Note: the PDK is modified. The flow below ran on IHP SG13G2 with a modified .lib file, in which the cells' delays, pin capacitances and power were randomly rescaled. The results are therefore not those of the original IHP SG13G2. The other PDK files (.lef, .gds, wire RC) are unchanged.

`config.mk`:
```
export PLATFORM = ihp-sg13g2
export DESIGN_NAME = icache_fetch_responder
export DESIGN_NICKNAME = d
export VERILOG_FILES = /design/src/rtl/icache_fetch_responder.sv
export SDC_FILE = /design/constraint.sdc
export NUM_CORES = 2
export LEC_CHECK = 0
export BUFFER_PORTS_ARGS = -buffer_cell sg13g2_buf_4
export CAP_MARGIN = 10
export CELL_PAD_IN_SITES_DETAIL_PLACEMENT = 1
export CELL_PAD_IN_SITES_GLOBAL_PLACEMENT = 1
export CORE_ASPECT_RATIO = 0.6
export CORE_MARGIN = 35
export CORE_UTILIZATION = 59
export DETAILED_ROUTE_END_ITERATION = 8
export GPL_TIMING_DRIVEN = 0
export LIB_FILES = /design/modified/sg13g2_stdcell_typ_1p20V_25C.lib
export PLACE_DENSITY_LB_ADDON = 0.1
export SLEW_MARGIN = 20
export SYNTH_ARGS = -nofsm -noshare
export SYNTH_HDL_FRONTEND = slang
export SYNTH_SLANG_ARGS = --single-unit
```
`constraint.sdc`:
```
create_clock -name clk -period 2.9 [get_ports clk]
set_input_delay 0.145 -clock clk [delete_from_list [all_inputs] [get_ports clk]]
set_output_delay 0.145 -clock clk [all_outputs]
set_load 0.02 [all_outputs]
```
`src/rtl/icache_fetch_responder.sv`:
```
// Direct-mapped, read-only instruction cache with word-serial line refill.
// Optional ICACHE_STATS_EN adds saturating hit/miss counters.
module icache_fetch_responder #(
    parameter int          LINES          = 16,
    parameter int          WORDS_PER_LINE = 4,
    parameter logic [31:0] NOP_WORD       = 32'h0000_0013
) (
    input  logic        clk,
    input  logic        rst_n,
    input  logic [31:0] instruction_address,
    output logic [31:0] instruction_read_data,
    output logic        instruction_valid,
    input  logic        icache_flush,
    output logic        mem_req,
    output logic [31:0] mem_addr,
    input  logic        mem_ack,
    input  logic [31:0] mem_rdata
`ifdef ICACHE_STATS_EN
    ,
    output logic [31:0] hit_count,
    output logic [31:0] miss_count
`endif
);

    localparam int IDX_W = $clog2(LINES);
    localparam int OFF_W = $clog2(WORDS_PER_LINE);
    localparam int TAG_W = 30 - IDX_W - OFF_W;
    localparam logic [OFF_W-1:0] LAST_WORD = OFF_W'(WORDS_PER_LINE - 1);

    typedef enum logic {IDLE, REFILL} state_t;

    state_t           state;
    logic [LINES-1:0] valid_q;
    logic [TAG_W-1:0] tag_q  [LINES];
    logic [31:0]      data_q [LINES][WORDS_PER_LINE];

    logic [IDX_W-1:0] fill_idx;
    logic [TAG_W-1:0] fill_tag;
    logic [OFF_W-1:0] word_cnt;
    logic             pend_flush;

    logic [OFF_W-1:0] addr_off;
    logic [IDX_W-1:0] addr_idx;
    logic [TAG_W-1:0] addr_tag;
    logic             lookup_hit;
    logic             hit;
    logic             word_we;
    logic             refill_last;
    logic             unused_addr_bits;

    assign addr_off         = instruction_address[OFF_W+1:2];
    assign addr_idx         = instruction_address[IDX_W+OFF_W+1:OFF_W+2];
    assign addr_tag         = instruction_address[31:IDX_W+OFF_W+2];
    assign unused_addr_bits = &instruction_address[1:0];

    assign lookup_hit  = valid_q[addr_idx] && (tag_q[addr_idx] == addr_tag);
    // A flush cycle never reports a hit, even for a line that is valid going in.
    assign hit         = (state == IDLE) && lookup_hit && !icache_flush;
    assign word_we     = (state == REFILL) && mem_ack;
    assign refill_last = word_we && (word_cnt == LAST_WORD);

    always_comb begin
        instruction_valid     = hit;
        instruction_read_data = NOP_WORD;
        if (hit) instruction_read_data = data_q[addr_idx][addr_off];
    end

    // NOTE: sequential state uses non-blocking (<=) so every register samples pre-edge values.
    always_ff @(posedge clk or negedge rst_n) begin
        if (!rst_n) begin
            state      <= IDLE;
            valid_q    <= '0;
            fill_idx   <= '0;
            fill_tag   <= '0;
            word_cnt   <= '0;
            pend_flush <= 1'b0;
            mem_req    <= 1'b0;
            mem_addr   <= '0;
        end else begin
            case (state)
                IDLE: begin
                    if (icache_flush) valid_q <= '0;
                    if (!lookup_hit) begin
                        state              <= REFILL;
                        fill_idx           <= addr_idx;
                        fill_tag           <= addr_tag;
                        valid_q[addr_idx]  <= 1'b0;
                        word_cnt           <= '0;
                        pend_flush         <= 1'b0;
                        mem_req            <= 1'b1;
                        mem_addr           <= {addr_tag, addr_idx, {OFF_W{1'b0}}, 2'b00};
                    end
                end
                REFILL: begin
                    if (icache_flush) pend_flush <= 1'b1;
                    if (mem_ack) begin
                        if (word_cnt != LAST_WORD) begin
                            word_cnt <= word_cnt + 1'b1;
                            mem_addr <= mem_addr + 32'd4;
                        end else begin
                            state      <= IDLE;
                            mem_req    <= 1'b0;
                            pend_flush <= 1'b0;
                            // A flush seen at any point of the refill wins over the new line.
                            if (pend_flush || icache_flush) valid_q <= '0;
                            else                            valid_q[fill_idx] <= 1'b1;
                        end
                    end
                end
                default: state <= IDLE;
            endcase
        end
    end

    // NOTE: data and tag arrays are not reset; valid_q alone gates their use.
    always_ff @(posedge clk) begin
        if (word_we)     data_q[fill_idx][word_cnt] <= mem_rdata;
        if (refill_last) tag_q[fill_idx]            <= fill_tag;
    end

`ifdef ICACHE_STATS_EN
    always_ff @(posedge clk or negedge rst_n) begin
        if (!rst_n) begin
            hit_count  <= '0;
            miss_count <= '0;
        end else begin
            if (hit && (hit_count != 32'hFFFF_FFFF))
                hit_count <= hit_count + 32'd1;
            if ((state == IDLE) && !lookup_hit && (miss_count != 32'hFFFF_FFFF))
                miss_count <= miss_count + 32'd1;
        end
    end
`endif

endmodule

```
`ihp-sg13g2_excerpts/config.mk`:
```
# Excerpt of ihp-sg13g2/config.mk
# A value set with ?= is a default, which the design's own settings replace.
export DONT_USE_CELLS += \
sg13g2_lgcp_1 \
sg13g2_sighold \
sg13g2_slgcp_1 \
sg13g2_dfrbp_2
export MIN_ROUTING_LAYER    ?= Metal2
export MAX_ROUTING_LAYER    ?= Metal5
```
`ihp-sg13g2_excerpts/tech.lef`:
```
# Excerpt of ihp-sg13g2/lef/sg13g2_tech.lef
LAYER Metal1
  TYPE ROUTING ;
  DIRECTION HORIZONTAL ;
  PITCH 0.42 ;
  WIDTH 0.16 ;
END Metal1
LAYER Metal2
  TYPE ROUTING ;
  DIRECTION VERTICAL ;
  PITCH 0.48 ;
  WIDTH 0.20 ;
END Metal2
LAYER Metal3
  TYPE ROUTING ;
  DIRECTION HORIZONTAL ;
  PITCH 0.42 ;
  WIDTH 0.20 ;
END Metal3
LAYER Metal4
  TYPE ROUTING ;
  DIRECTION VERTICAL ;
  PITCH 0.48 ;
  WIDTH 0.20 ;
END Metal4
LAYER Metal5
  TYPE ROUTING ;
  DIRECTION HORIZONTAL ;
  PITCH 0.42 ;
  WIDTH 0.20 ;
END Metal5
# Excerpt of ihp-sg13g2/lef/sg13g2_stdcell.lef
SITE CoreSite
  CLASS CORE ;
  SIZE 0.48 BY 3.78 ;
END CoreSite
```
`ihp-sg13g2_excerpts/setRC.tcl`:
```
# Excerpt of ihp-sg13g2/setRC.tcl
# kohm/um and pF/um, for estimates until the routed wires are extracted.
set_layer_rc -layer Metal2 -resistance 2.53519E-03 -capacitance 1.69121E-04
set_layer_rc -layer Metal3 -resistance 1.54329E-03 -capacitance 1.82832E-04
set_layer_rc -layer Metal4 -resistance 6.31424E-04 -capacitance 1.66454E-04
set_layer_rc -layer Metal5 -resistance 6.84051E-04 -capacitance 8.57431E-05
set_wire_rc -signal -resistance 2.07259E-03 -capacitance 1.73072E-04
set_wire_rc -clock -resistance 2.48603E-03 -capacitance 1.44812E-04
```
`ihp-sg13g2_excerpts/modified/cells.lib`:
```
/* modified .lib: these are not the original PDK's values */
/* An excerpt, not the whole library; the values are the modified ones that the flow read. Cells:
   for some kinds of gate, the type with the most instances after synthesis. It also covers part of
   the worst setup path after synthesis. Delay tables are given for some arcs of that path, cut to
   the rows and columns near its slews and loads. Of an arc's conditions, only those that set its
   delay on the path are kept. The other tables are samples, cut to their first index points. Other
   cells, attributes and tables are omitted. */
/* /design/modified/sg13g2_stdcell_typ_1p20V_25C.lib (modified) */
library (sg13g2_stdcell_typ_1p20V_25C) {
  delay_model : table_lookup;
  capacitive_load_unit (1,pf);
  leakage_power_unit : "1pW";
  time_unit : "1ns";
  voltage_unit : "1V";
  nom_voltage : 1.2;
  power_lut_template (POWER_7x7ds1) {
    variable_1 : input_transition_time;
    variable_2 : total_output_net_capacitance;
  }
  lu_table_template (TIMING_DELAY_7x7ds1) {
    variable_1 : input_net_transition;
    variable_2 : total_output_net_capacitance;
  }
  power_lut_template (passive_POWER_7x1ds1) {
    variable_1 : input_transition_time;
  }
  cell (sg13g2_a21oi_1) {
    area : 9.072;
    cell_leakage_power : 111.043;
    pin (Y) {
      direction : "output";
      function : "!((A1*A2)+B1)";
    }
    pin (A1) {
      direction : "input";
      capacitance : 0.00322489;
    }
    pin (A2) {
      direction : "input";
      capacitance : 0.00326295;
    }
    pin (B1) {
      direction : "input";
      capacitance : 0.00307977;
    }
  }
  cell (sg13g2_a22oi_1) {
    area : 10.8486;
    pin (Y) {
      direction : "output";
      function : "!((A1*A2)+(B1*B2))";
      timing () {
        related_pin : "B2";
        timing_sense : negative_unate;
        timing_type : combinational;
        when : "(A1 * !A2)";
        cell_fall (TIMING_DELAY_7x7ds1) {
          index_1 ("0.0186, 0.0966");
          index_2 ("0.001, 0.0234");
          values ( \
            "0.0173014, 0.064254", \
            "0.0299252, 0.0852095" \
          );
        }
      }
    }
    pin (A1) {
      direction : "input";
      capacitance : 0.00332086;
    }
    pin (A2) {
      direction : "input";
      capacitance : 0.00331239;
    }
    pin (B1) {
      direction : "input";
      capacitance : 0.00325052;
    }
    pin (B2) {
      direction : "input";
      capacitance : 0.00322647;
    }
  }
  cell (sg13g2_and2_1) {
    area : 9.072;
    cell_leakage_power : 107.336;
    pin (X) {
      direction : "output";
      function : "(A*B)";
    }
    pin (A) {
      direction : "input";
      capacitance : 0.00261884;
    }
    pin (B) {
      direction : "input";
      capacitance : 0.0026122;
    }
  }
  cell (sg13g2_and2_2) {
    area : 10.8864;
    pin (X) {
      direction : "output";
      function : "(A*B)";
      timing () {
        related_pin : "A";
        timing_sense : positive_unate;
        timing_type : combinational;
        cell_fall (TIMING_DELAY_7x7ds1) {
          index_1 ("0.0186, 0.0966, 0.174");
          index_2 ("0.001, 0.0468");
          values ( \
            "0.0669314, 0.128444", \
            "0.103557, 0.166083", \
            "0.128685, 0.193172" \
          );
        }
      }
    }
    pin (A) {
      direction : "input";
      capacitance : 0.0026148;
    }
    pin (B) {
      direction : "input";
      capacitance : 0.00262982;
    }
  }
  cell (sg13g2_buf_1) {
    area : 7.2576;
    cell_leakage_power : 118.039;
    pin (X) {
      direction : "output";
      function : "A";
      internal_power () {
        related_pin : "A";
        rise_power (POWER_7x7ds1) {
          index_1 ("0.0186, 0.0966, 0.174");
          index_2 ("0.001, 0.0234");
          values ( \
            "0.00725731, 0.00777801", \
            "0.00691267, 0.00733947", \
            "0.00696092, 0.00727401" \
          );
        }
      }
    }
    pin (A) {
      direction : "input";
      capacitance : 0.0024671;
    }
  }
  cell (sg13g2_buf_8) {
    area : 23.5872;
    pin (X) {
      direction : "output";
      function : "A";
      timing () {
        related_pin : "A";
        timing_sense : positive_unate;
        timing_type : combinational;
        cell_rise (TIMING_DELAY_7x7ds1) {
          index_1 ("0.0186, 0.0966");
          index_2 ("0.001, 0.1872, 0.312");
          values ( \
            "0.0530769, 0.122275, 0.163949", \
            "0.0889946, 0.15931, 0.200842" \
          );
        }
      }
    }
    pin (A) {
      direction : "input";
      capacitance : 0.0093367;
    }
  }
  cell (sg13g2_dfrbpq_1) {
    area : 48.9888;
    cell_leakage_power : 556.462;
    pin (Q) {
      direction : "output";
      function : "IQ";
      timing () {
        related_pin : "CLK";
        timing_sense : non_unate;
        timing_type : rising_edge;
        cell_fall (TIMING_DELAY_7x7ds1) {
          index_1 ("0.0186, 0.0966");
          index_2 ("0.001, 0.0234, 0.039");
          values ( \
            "0.148114, 0.200753, 0.233982", \
            "0.184218, 0.236979, 0.270339" \
          );
        }
      }
    }
    pin (CLK) {
      direction : "input";
      capacitance : 0.00199417;
      internal_power () {
        rise_power (passive_POWER_7x1ds1) {
          index_1 ("0.0186, 0.0966");
          values ( \
            "0.0123724, 0.0119398" \
          );
        }
      }
    }
    pin (D) {
      direction : "input";
      capacitance : 0.00102213;
    }
    pin (RESET_B) {
      direction : "input";
      capacitance : 0.0036624;
    }
    ff (IQ,IQN) {
      clear : "RESET_B'";
      clocked_on : "CLK";
      next_state : "D";
    }
  }
  cell (sg13g2_inv_1) {
    area : 5.4432;
    cell_leakage_power : 61.1131;
    pin (Y) {
      direction : "output";
      function : "!(A)";
      timing () {
        related_pin : "A";
        timing_sense : negative_unate;
        timing_type : combinational;
        cell_rise (TIMING_DELAY_7x7ds1) {
          index_1 ("0.0186, 0.0966, 0.174");
          index_2 ("0.001, 0.0234");
          values ( \
            "0.0164518, 0.0679175", \
            "0.0318667, 0.101903", \
            "0.0395674, 0.128824" \
          );
        }
      }
    }
    pin (A) {
      direction : "input";
      capacitance : 0.00272408;
    }
  }
  cell (sg13g2_mux2_1) {
    area : 18.144;
    cell_leakage_power : 256.193;
    pin (X) {
      direction : "output";
      function : "(!S*A0)+(S*A1)";
      timing () {
        related_pin : "A0";
        timing_sense : positive_unate;
        timing_type : combinational;
        cell_rise (TIMING_DELAY_7x7ds1) {
          index_1 ("0.0186, 0.0966, 0.174");
          index_2 ("0.001, 0.0234, 0.039");
          values ( \
            "0.0730967, 0.138437, 0.179507", \
            "0.105955, 0.171603, 0.212762", \
            "0.128315, 0.194789, 0.236081" \
          );
        }
      }
      internal_power () {
        related_pin : "S";
        rise_power (POWER_7x7ds1) {
          index_1 ("0.0186, 0.0966");
          index_2 ("0.001, 0.0234");
          values ( \
            "0.00807833, 0.00841706", \
            "0.00799703, 0.00831859" \
          );
        }
      }
    }
    pin (A0) {
      direction : "input";
      capacitance : 0.00291958;
    }
    pin (A1) {
      direction : "input";
      capacitance : 0.00302884;
    }
    pin (S) {
      direction : "input";
      capacitance : 0.00530283;
    }
  }
  cell (sg13g2_nand2_1) {
    area : 7.2576;
    cell_leakage_power : 84.4954;
    pin (Y) {
      direction : "output";
      function : "!(A*B)";
    }
    pin (A) {
      direction : "input";
      capacitance : 0.00282821;
    }
    pin (B) {
      direction : "input";
      capacitance : 0.00291856;
    }
  }
  cell (sg13g2_nand4_1) {
    area : 10.8864;
    pin (Y) {
      direction : "output";
      function : "!(A*B*C*D)";
      timing () {
        related_pin : "D";
        timing_sense : negative_unate;
        timing_type : combinational;
        cell_fall (TIMING_DELAY_7x7ds1) {
          index_1 ("0.0186, 0.0966");
          index_2 ("0.001, 0.0234");
          values ( \
            "0.0423077, 0.133054", \
            "0.0554849, 0.147892" \
          );
        }
      }
    }
    pin (A) {
      direction : "input";
      capacitance : 0.00281361;
    }
    pin (B) {
      direction : "input";
      capacitance : 0.00295013;
    }
    pin (C) {
      direction : "input";
      capacitance : 0.00296849;
    }
    pin (D) {
      direction : "input";
      capacitance : 0.00293935;
    }
  }
  cell (sg13g2_nor2_1) {
    area : 7.2576;
    cell_leakage_power : 74.6312;
    pin (Y) {
      direction : "output";
      function : "!(A+B)";
    }
    pin (A) {
      direction : "input";
      capacitance : 0.00322312;
    }
    pin (B) {
      direction : "input";
      capacitance : 0.0030942;
    }
  }
  cell (sg13g2_nor4_2) {
    area : 21.7728;
    pin (Y) {
      direction : "output";
      function : "!(A+B+C+D)";
      timing () {
        related_pin : "B";
        timing_sense : negative_unate;
        timing_type : combinational;
        cell_rise (TIMING_DELAY_7x7ds1) {
          index_1 ("0.0186, 0.0966");
          index_2 ("0.001, 0.0468");
          values ( \
            "0.0904417, 0.324028", \
            "0.112006, 0.346722" \
          );
        }
      }
    }
    pin (A) {
      direction : "input";
      capacitance : 0.00610441;
    }
    pin (B) {
      direction : "input";
      capacitance : 0.00606019;
    }
    pin (C) {
      direction : "input";
      capacitance : 0.00601238;
    }
    pin (D) {
      direction : "input";
      capacitance : 0.00586601;
    }
  }
  cell (sg13g2_o21ai_1) {
    area : 9.072;
    cell_leakage_power : 136.771;
    pin (Y) {
      direction : "output";
      function : "!((A1+A2)*B1)";
      timing () {
        related_pin : "A2";
        timing_sense : negative_unate;
        timing_type : combinational;
        cell_rise (TIMING_DELAY_7x7ds1) {
          index_1 ("0.0186, 0.0966, 0.174");
          index_2 ("0.001, 0.0234");
          values ( \
            "0.0333358, 0.123327", \
            "0.0501015, 0.143635", \
            "0.0618689, 0.163473" \
          );
        }
      }
    }
    pin (A1) {
      direction : "input";
      capacitance : 0.00354013;
    }
    pin (A2) {
      direction : "input";
      capacitance : 0.00350763;
    }
    pin (B1) {
      direction : "input";
      capacitance : 0.00337011;
    }
  }
  cell (sg13g2_or2_1) {
    area : 9.072;
    cell_leakage_power : 97.6607;
    pin (X) {
      direction : "output";
      function : "(A+B)";
      timing () {
        related_pin : "A";
        timing_sense : positive_unate;
        timing_type : combinational;
        cell_rise (TIMING_DELAY_7x7ds1) {
          index_1 ("0.0186, 0.0966");
          index_2 ("0.001, 0.0234, 0.039");
          values ( \
            "0.0293107, 0.0636173, 0.0862025", \
            "0.0486358, 0.0832146, 0.105827" \
          );
        }
      }
    }
    pin (A) {
      direction : "input";
      capacitance : 0.00204906;
    }
    pin (B) {
      direction : "input";
      capacitance : 0.00190661;
    }
  }
  cell (sg13g2_tiehi) {
    area : 7.2576;
    cell_leakage_power : 55.7435;
    pin (L_HI) {
      direction : "output";
      function : "1";
    }
  }
  cell (sg13g2_xnor2_1) {
    area : 14.5152;
    cell_leakage_power : 249.302;
    pin (Y) {
      direction : "output";
      function : "!(A^B)";
      timing () {
        related_pin : "A";
        timing_sense : non_unate;
        timing_type : combinational;
        cell_rise (TIMING_DELAY_7x7ds1) {
          index_1 ("0.0186, 0.0966, 0.174");
          index_2 ("0.001, 0.0234, 0.039");
          values ( \
            "0.0288299, 0.0987999, 0.146464", \
            "0.043427, 0.115849, 0.163706", \
            "0.052495, 0.130575, 0.178845" \
          );
        }
      }
    }
    pin (A) {
      direction : "input";
      capacitance : 0.00421634;
    }
    pin (B) {
      direction : "input";
      capacitance : 0.00381623;
    }
  }
}
```
(results with the modified .lib)
# Use of the excerpt's cells after synthesis
synth_cell_usage:
  columns: ["cell", "count", "area_um2"]
  rows:
  - ["dfrbpq_1", 2511, 123010.9]
  - ["mux2_1", 2511, 45559.6]
  - ["buf_1", 596, 4325.5]
  - ["nor2_1", 132, 958.0]
  - ["nand2_1", 80, 580.6]
  - ["o21ai_1", 75, 680.4]
  - ["a21oi_1", 71, 644.1]
  - ["inv_1", 66, 359.3]
  - ["a22oi_1", 37, 401.4]
  - ["buf_8", 28, 660.4]
  - ["or2_1", 25, 226.8]
  - ["nand4_1", 22, 239.5]
  - ["xnor2_1", 17, 246.8]
  - ["and2_1", 14, 127.0]
  - ["nor4_2", 2, 43.5]
  - ["and2_2", 1, 10.9]
  - ["tiehi", 1, 7.3]
  - ["types not in the excerpt (21)", 1227, 33626.3]
  - ["total", 7416, 211708.2]

# Cell delays on the worst setup path before layout
# OpenSTA, ideal clock, no wires.
synth_path_start:
  path_type: "register to register"
  launch_clock_arrival_ns: 0.0000
synth_path_arcs:
  columns: ["cell", "pins", "edge_in_out", "in_slew_ns", "output_load_pF", "cell_delay_ns"]
  rows:
  - ["dfrbpq_1", "CLK -> Q", "rise -> fall", 0.0000, 0.0183, 0.1801]
  - ["buf_16", "A -> X", "fall -> fall", 0.0614, 0.0150, 0.0817]
  - ["and2_2", "A -> X", "fall -> fall", 0.0193, 0.0092, 0.0782]
  - ["buf_8", "A -> X", "fall -> fall", 0.0293, 0.0188, 0.0707]
  - ["nor4_2", "B -> Y", "fall -> rise", 0.0219, 0.0146, 0.1610]
  - ["and2_1", "B -> X", "rise -> rise", 0.1568, 0.0042, 0.1231]
  - ["buf_4", "A -> X", "rise -> rise", 0.0333, 0.0086, 0.0807]
  - ["and4_2", "C -> X", "rise -> rise", 0.0256, 0.0095, 0.1776]
  - ["buf_8", "A -> X", "rise -> rise", 0.0528, 0.0099, 0.0722]
  - ["and4_2", "D -> X", "rise -> rise", 0.0192, 0.0080, 0.1760]
  - ["and3_2", "C -> X", "rise -> rise", 0.0507, 0.0095, 0.1477]
  - ["buf_8", "A -> X", "rise -> rise", 0.0466, 0.0116, 0.0700]
  - ["and3_1", "C -> X", "rise -> rise", 0.0198, 0.0031, 0.1059]
  - ["nand4_1", "D -> Y", "rise -> fall", 0.0316, 0.0033, 0.0539]
  - ["o21ai_1", "A2 -> Y", "fall -> rise", 0.0419, 0.0033, 0.0477]
  - ["a22oi_1", "B2 -> Y", "rise -> fall", 0.0414, 0.0010, 0.0210]
synth_capture:
  t_arrival_ns: 1.6476
  required_time_ns: 2.7866
  path_slack_ns: 1.1390

(results with the modified .lib)
==> impl_metrics.json <==
{
  "power_frac_comb_pct": 14.9,
  "p_seq_share_pct": 59.0,
  "vias": 78100,
  "ys_seq_area_share_pct": 58.1,
  "yosys-top-cells-count": "dfrbpq_1, mux2_1, mux4_1",
  "path_delay_family": "buffers and inverters",
  "hold_violations": 0,
  "grt_pass1_wl_mm": 890,
  "drc": 0,
  "violations": "max-fanout violations",
  "dpl.hpwl_mm": 532,
  "holdPathEnd": "data_q[0][28]$_DFFE_PP_",
  "area_growth_pct": 21.1,
  "avgSynthCellArea_sq_um": 28.5,
  "run_status": "finished, violations left",
  "grt_use_total_pct": 18.4,
  "rr_worst_depth": 13,
  "dr.first_iter.drc_count": 6283,
  "p_sw_share_pct": 18.4,
  "hp-class": "in2reg",
  "power.switching_uw": 24900,
  "start_kind": "input pin",
  "arrival_ns": 2.75,
  "power_frac_clock_pct": 26.2,
  "p_leak_uw": 7.17,
  "required_ns": 2.76,
  "critical_path_class": "in2out",
  "fin_crit_sh_pct": 99.7,
  "die-area_sq_um": 450000,
  "wl_per_cell_microns": 61.0,
  "finalMaxSlewViolations": 0,
  "fp-row-count": 122,
  "syn_inst": 7416,
  "grt_overflow": 0,
  "drv_fanout": 2,
  "ir_drop_v": 0.0541,
  "ant_nets": 0,
  "cts_inserted_buffers": 387,
  "ys_types": 38,
  "crit_buf_inv": 9,
  "rsz0062_at_grt": "true",
  "antenna_found_initial": 7,
  "grt_max_degree": 9,
  "r2r_setup_slack_ns": 0.05,
  "clk_pin_slew_ns": 0.02,
  "drt_pass1_iterations": 5,
  "io_pins": 134,
  "synth-seq-cells": 2511,
  "netlist_area_sq_um": 212000,
  "insertion_delay_ns": 0.44,
  "chipHeight_microns": 534,
  "route.final.wire_length_mm": 677,
  "critPathSlowestCell": "buf_1",
  "htreeDepth": 6,
  "r2r_end": "data_q[2][8]$_DFFE_PP_",
  "crit_path_end_kind": "primary output",
  "seq_area_sq_um": 123000,
  "yosys.area.top_type": "dfrbpq_1",
  "hold_depth": 3,
  "layout-drive-gt1-share_pct": 9.02,
  "nWellTaps": 0,
  "final_core_util_pct": 71.9,
  "worst_pin_slew_ns": 0.772,
  "core_region_area_sq_um": 357000,
  "cts_tree": "done",
  "cpMostUsedCell": "buf_1",
  "crit_chain": "buf_2 > buf_4 > buf_1 > buf_4 > buf_2 > buf_1 > buf_1 > buf_1 > mux4_1 > mux4_1 > nor2b_2 > buf_8",
  "synth_top_cell_area_share_pct": 58.1,
  "max_freq_mhz": 346,
  "finalCriticalPeriod_ns": 2.89,
  "critPathMaxFanout": 8,
  "hold-worst-slack_ns": 0.162,
  "synth.area.top_cells": "dfrbpq_1, mux2_1, mux4_1, buf_1, buf_2",
  "cts-root-buf": "buf_16",
  "initial_core_util_pct": 59.4,
  "die_w_microns": 843,
  "max_stage_delay_ns": 0.46,
  "cap_violations": 0,
  "power.internal_uw": 110000,
  "grt_pass1_vias": 80900,
  "n_fill_cell": 17500,
  "clk_path_buf_depth": 4,
  "worst_slew_margin_rel_pct": 69.2,
  "power_density_nw_per_um2": 528,
  "viasPerCell": 7.04,
  "port_buffers": 77,
  "clock_sink_count": 2511,
  "nNetsFinal": 11200,
  "hold_start": "mem_rdata[28]",
  "yosysWarnings": 1,
  "synth_flop_cell": "dfrbpq_1",
  "clock_skew_ns": 0.0164,
  "multi_input_area_sq_um": 80500,
  "gp_routability_congestion": 0.510,
  "reg2reg_from": "word_cnt[0]$_DFFE_PN0P_",
  "setup_violations": 0
}
[repair_timing]
| action | CTS | global route |
|---|---|---|
| endpoints found under the hold margin | 186 | 0 |
| cloned | 0 | 0 |
| pin swaps | 1 | 1 |
| gates resized for setup | 359 | 42 |
| setup buffers | 3 | 0 |
| hold buffers | 59 | 0 |
| endpoints found under the setup margin | 142 | 165 |
[area by class of cell]
type | count | area share, %
flip-flops and latches | 2511 | 48.0
multi-input cells | 3935 | 31.4
clock buffers | 394 | 6.95
tie cells | 2434 | 6.89
repair buffers | 849 | 3.40
plain buffers | 902 | 3.23
inverters | 66 | 0.140
diodes | 10 | 0.0212
[kinds of logic (layout without fill, tap and decap cells)]
group / count (synthesis) / count (layout) / share of synthesized area (%)
AND/OR/NAND/NOR: 441 / 441 / 1.79
flip-flops: 2511 / 2511 / 58.1
AO/OA/AOI/OAI: 211 / 211 / 1.00
multiplexers: 3263 / 3263 / 35.1
buffers and inverters: 968 / 2211 / 3.91
XOR/XNOR: 20 / 20 / 0.137
other: 2 / 2444 / 0.00686
[worst max-delay path by stage]
| stage | startpoint | end | slack, ns | cells past startpoint |
|---|---|---|---|---|
| final | instruction_address[7] | instruction_read_data[11] | 0.008 | 12 |
| after global routing | instruction_address[4] | instruction_read_data[11] | -0.05 | 18 |
| after CTS | instruction_address[5] | instruction_read_data[11] | -0.03 | 14 |
| after detailed placement | instruction_address[4] | instruction_read_data[11] | -2.68 | 19 |
| after global placement | instruction_address[5] | instruction_read_data[11] | -0.39 | 12 |
| after floorplan | word_cnt[0]$_DFFE_PN0P_ | mem_addr[30]$_DFFE_PN0P_ | 1.14 | 15 |
[tightest hold or removal path, delay by kind of cell]
kind | cells | cell delay [ns]
muxes | 1 | 0.14
buffers and inverters | 2 | 0.25
[power by group through the flow]
stage,Combinational [uW],Clock [uW],Sequential (uW)
after floorplan,13300,0,77600
after global placement,17400,0,78800
after detailed placement,18800,0,79700
after CTS,19500,34800,79500
after global routing,21000,36100,80400
final,20100,35400,79900
[flip-flops by register name (all words and copies together), names as in the netlist]
name        count
fill_tag       24
mem_addr       30
word_cnt        2
state           1
pend_flush      1
fill_idx        4
data_q       2048
tag_q         384
mem_req         1
valid_q        16
[per-layer routing]
layer | vias up | GRT usage [%] | wire (microns)
Metal2 | 39400 | 37.3 | 291000
Metal3 | 3314 | 34.3 | 342000
Metal1 | 35100 | - | -
Metal5 | - | 0.959 | 11000
Metal4 | 339 | 1.34 | 32500
[layout by cell type, fill, tap and decap left out, drive strengths merged, types with 25 or more instances in the layout]
master	netlist	final
inv	66	66
a22oi	37	37
nand2b	39	39
or2	25	25
dlygate4sd3	0	59
tiehi	1	2432
mux2	2511	2511
a21oi	71	71
nor2b	45	45
dfrbpq	2511	2511
mux4	752	752
nor2	132	132
nand2	80	80
buf	902	2086
o21ai	75	75
nand3	31	31
[metrics by stage]
step                      setup WS (ns)  setup TNS (ns)  std cells  total power [uW]  cell area, sq um
after floorplan                    1.14               0       9848             90900            229000
after CTS                       -0.0316         -0.0316      11100            134000            256000
final                           0.00750               0      11100            135000            256000
after global placement           -0.389           -1.45       9925             96200            230000
after detailed placement          -2.68         -141.39      10600             98500            236000
after global routing            -0.0498         -0.0771      11100            138000            256000
No activity file was read; power rests on OpenSTA's default activity.
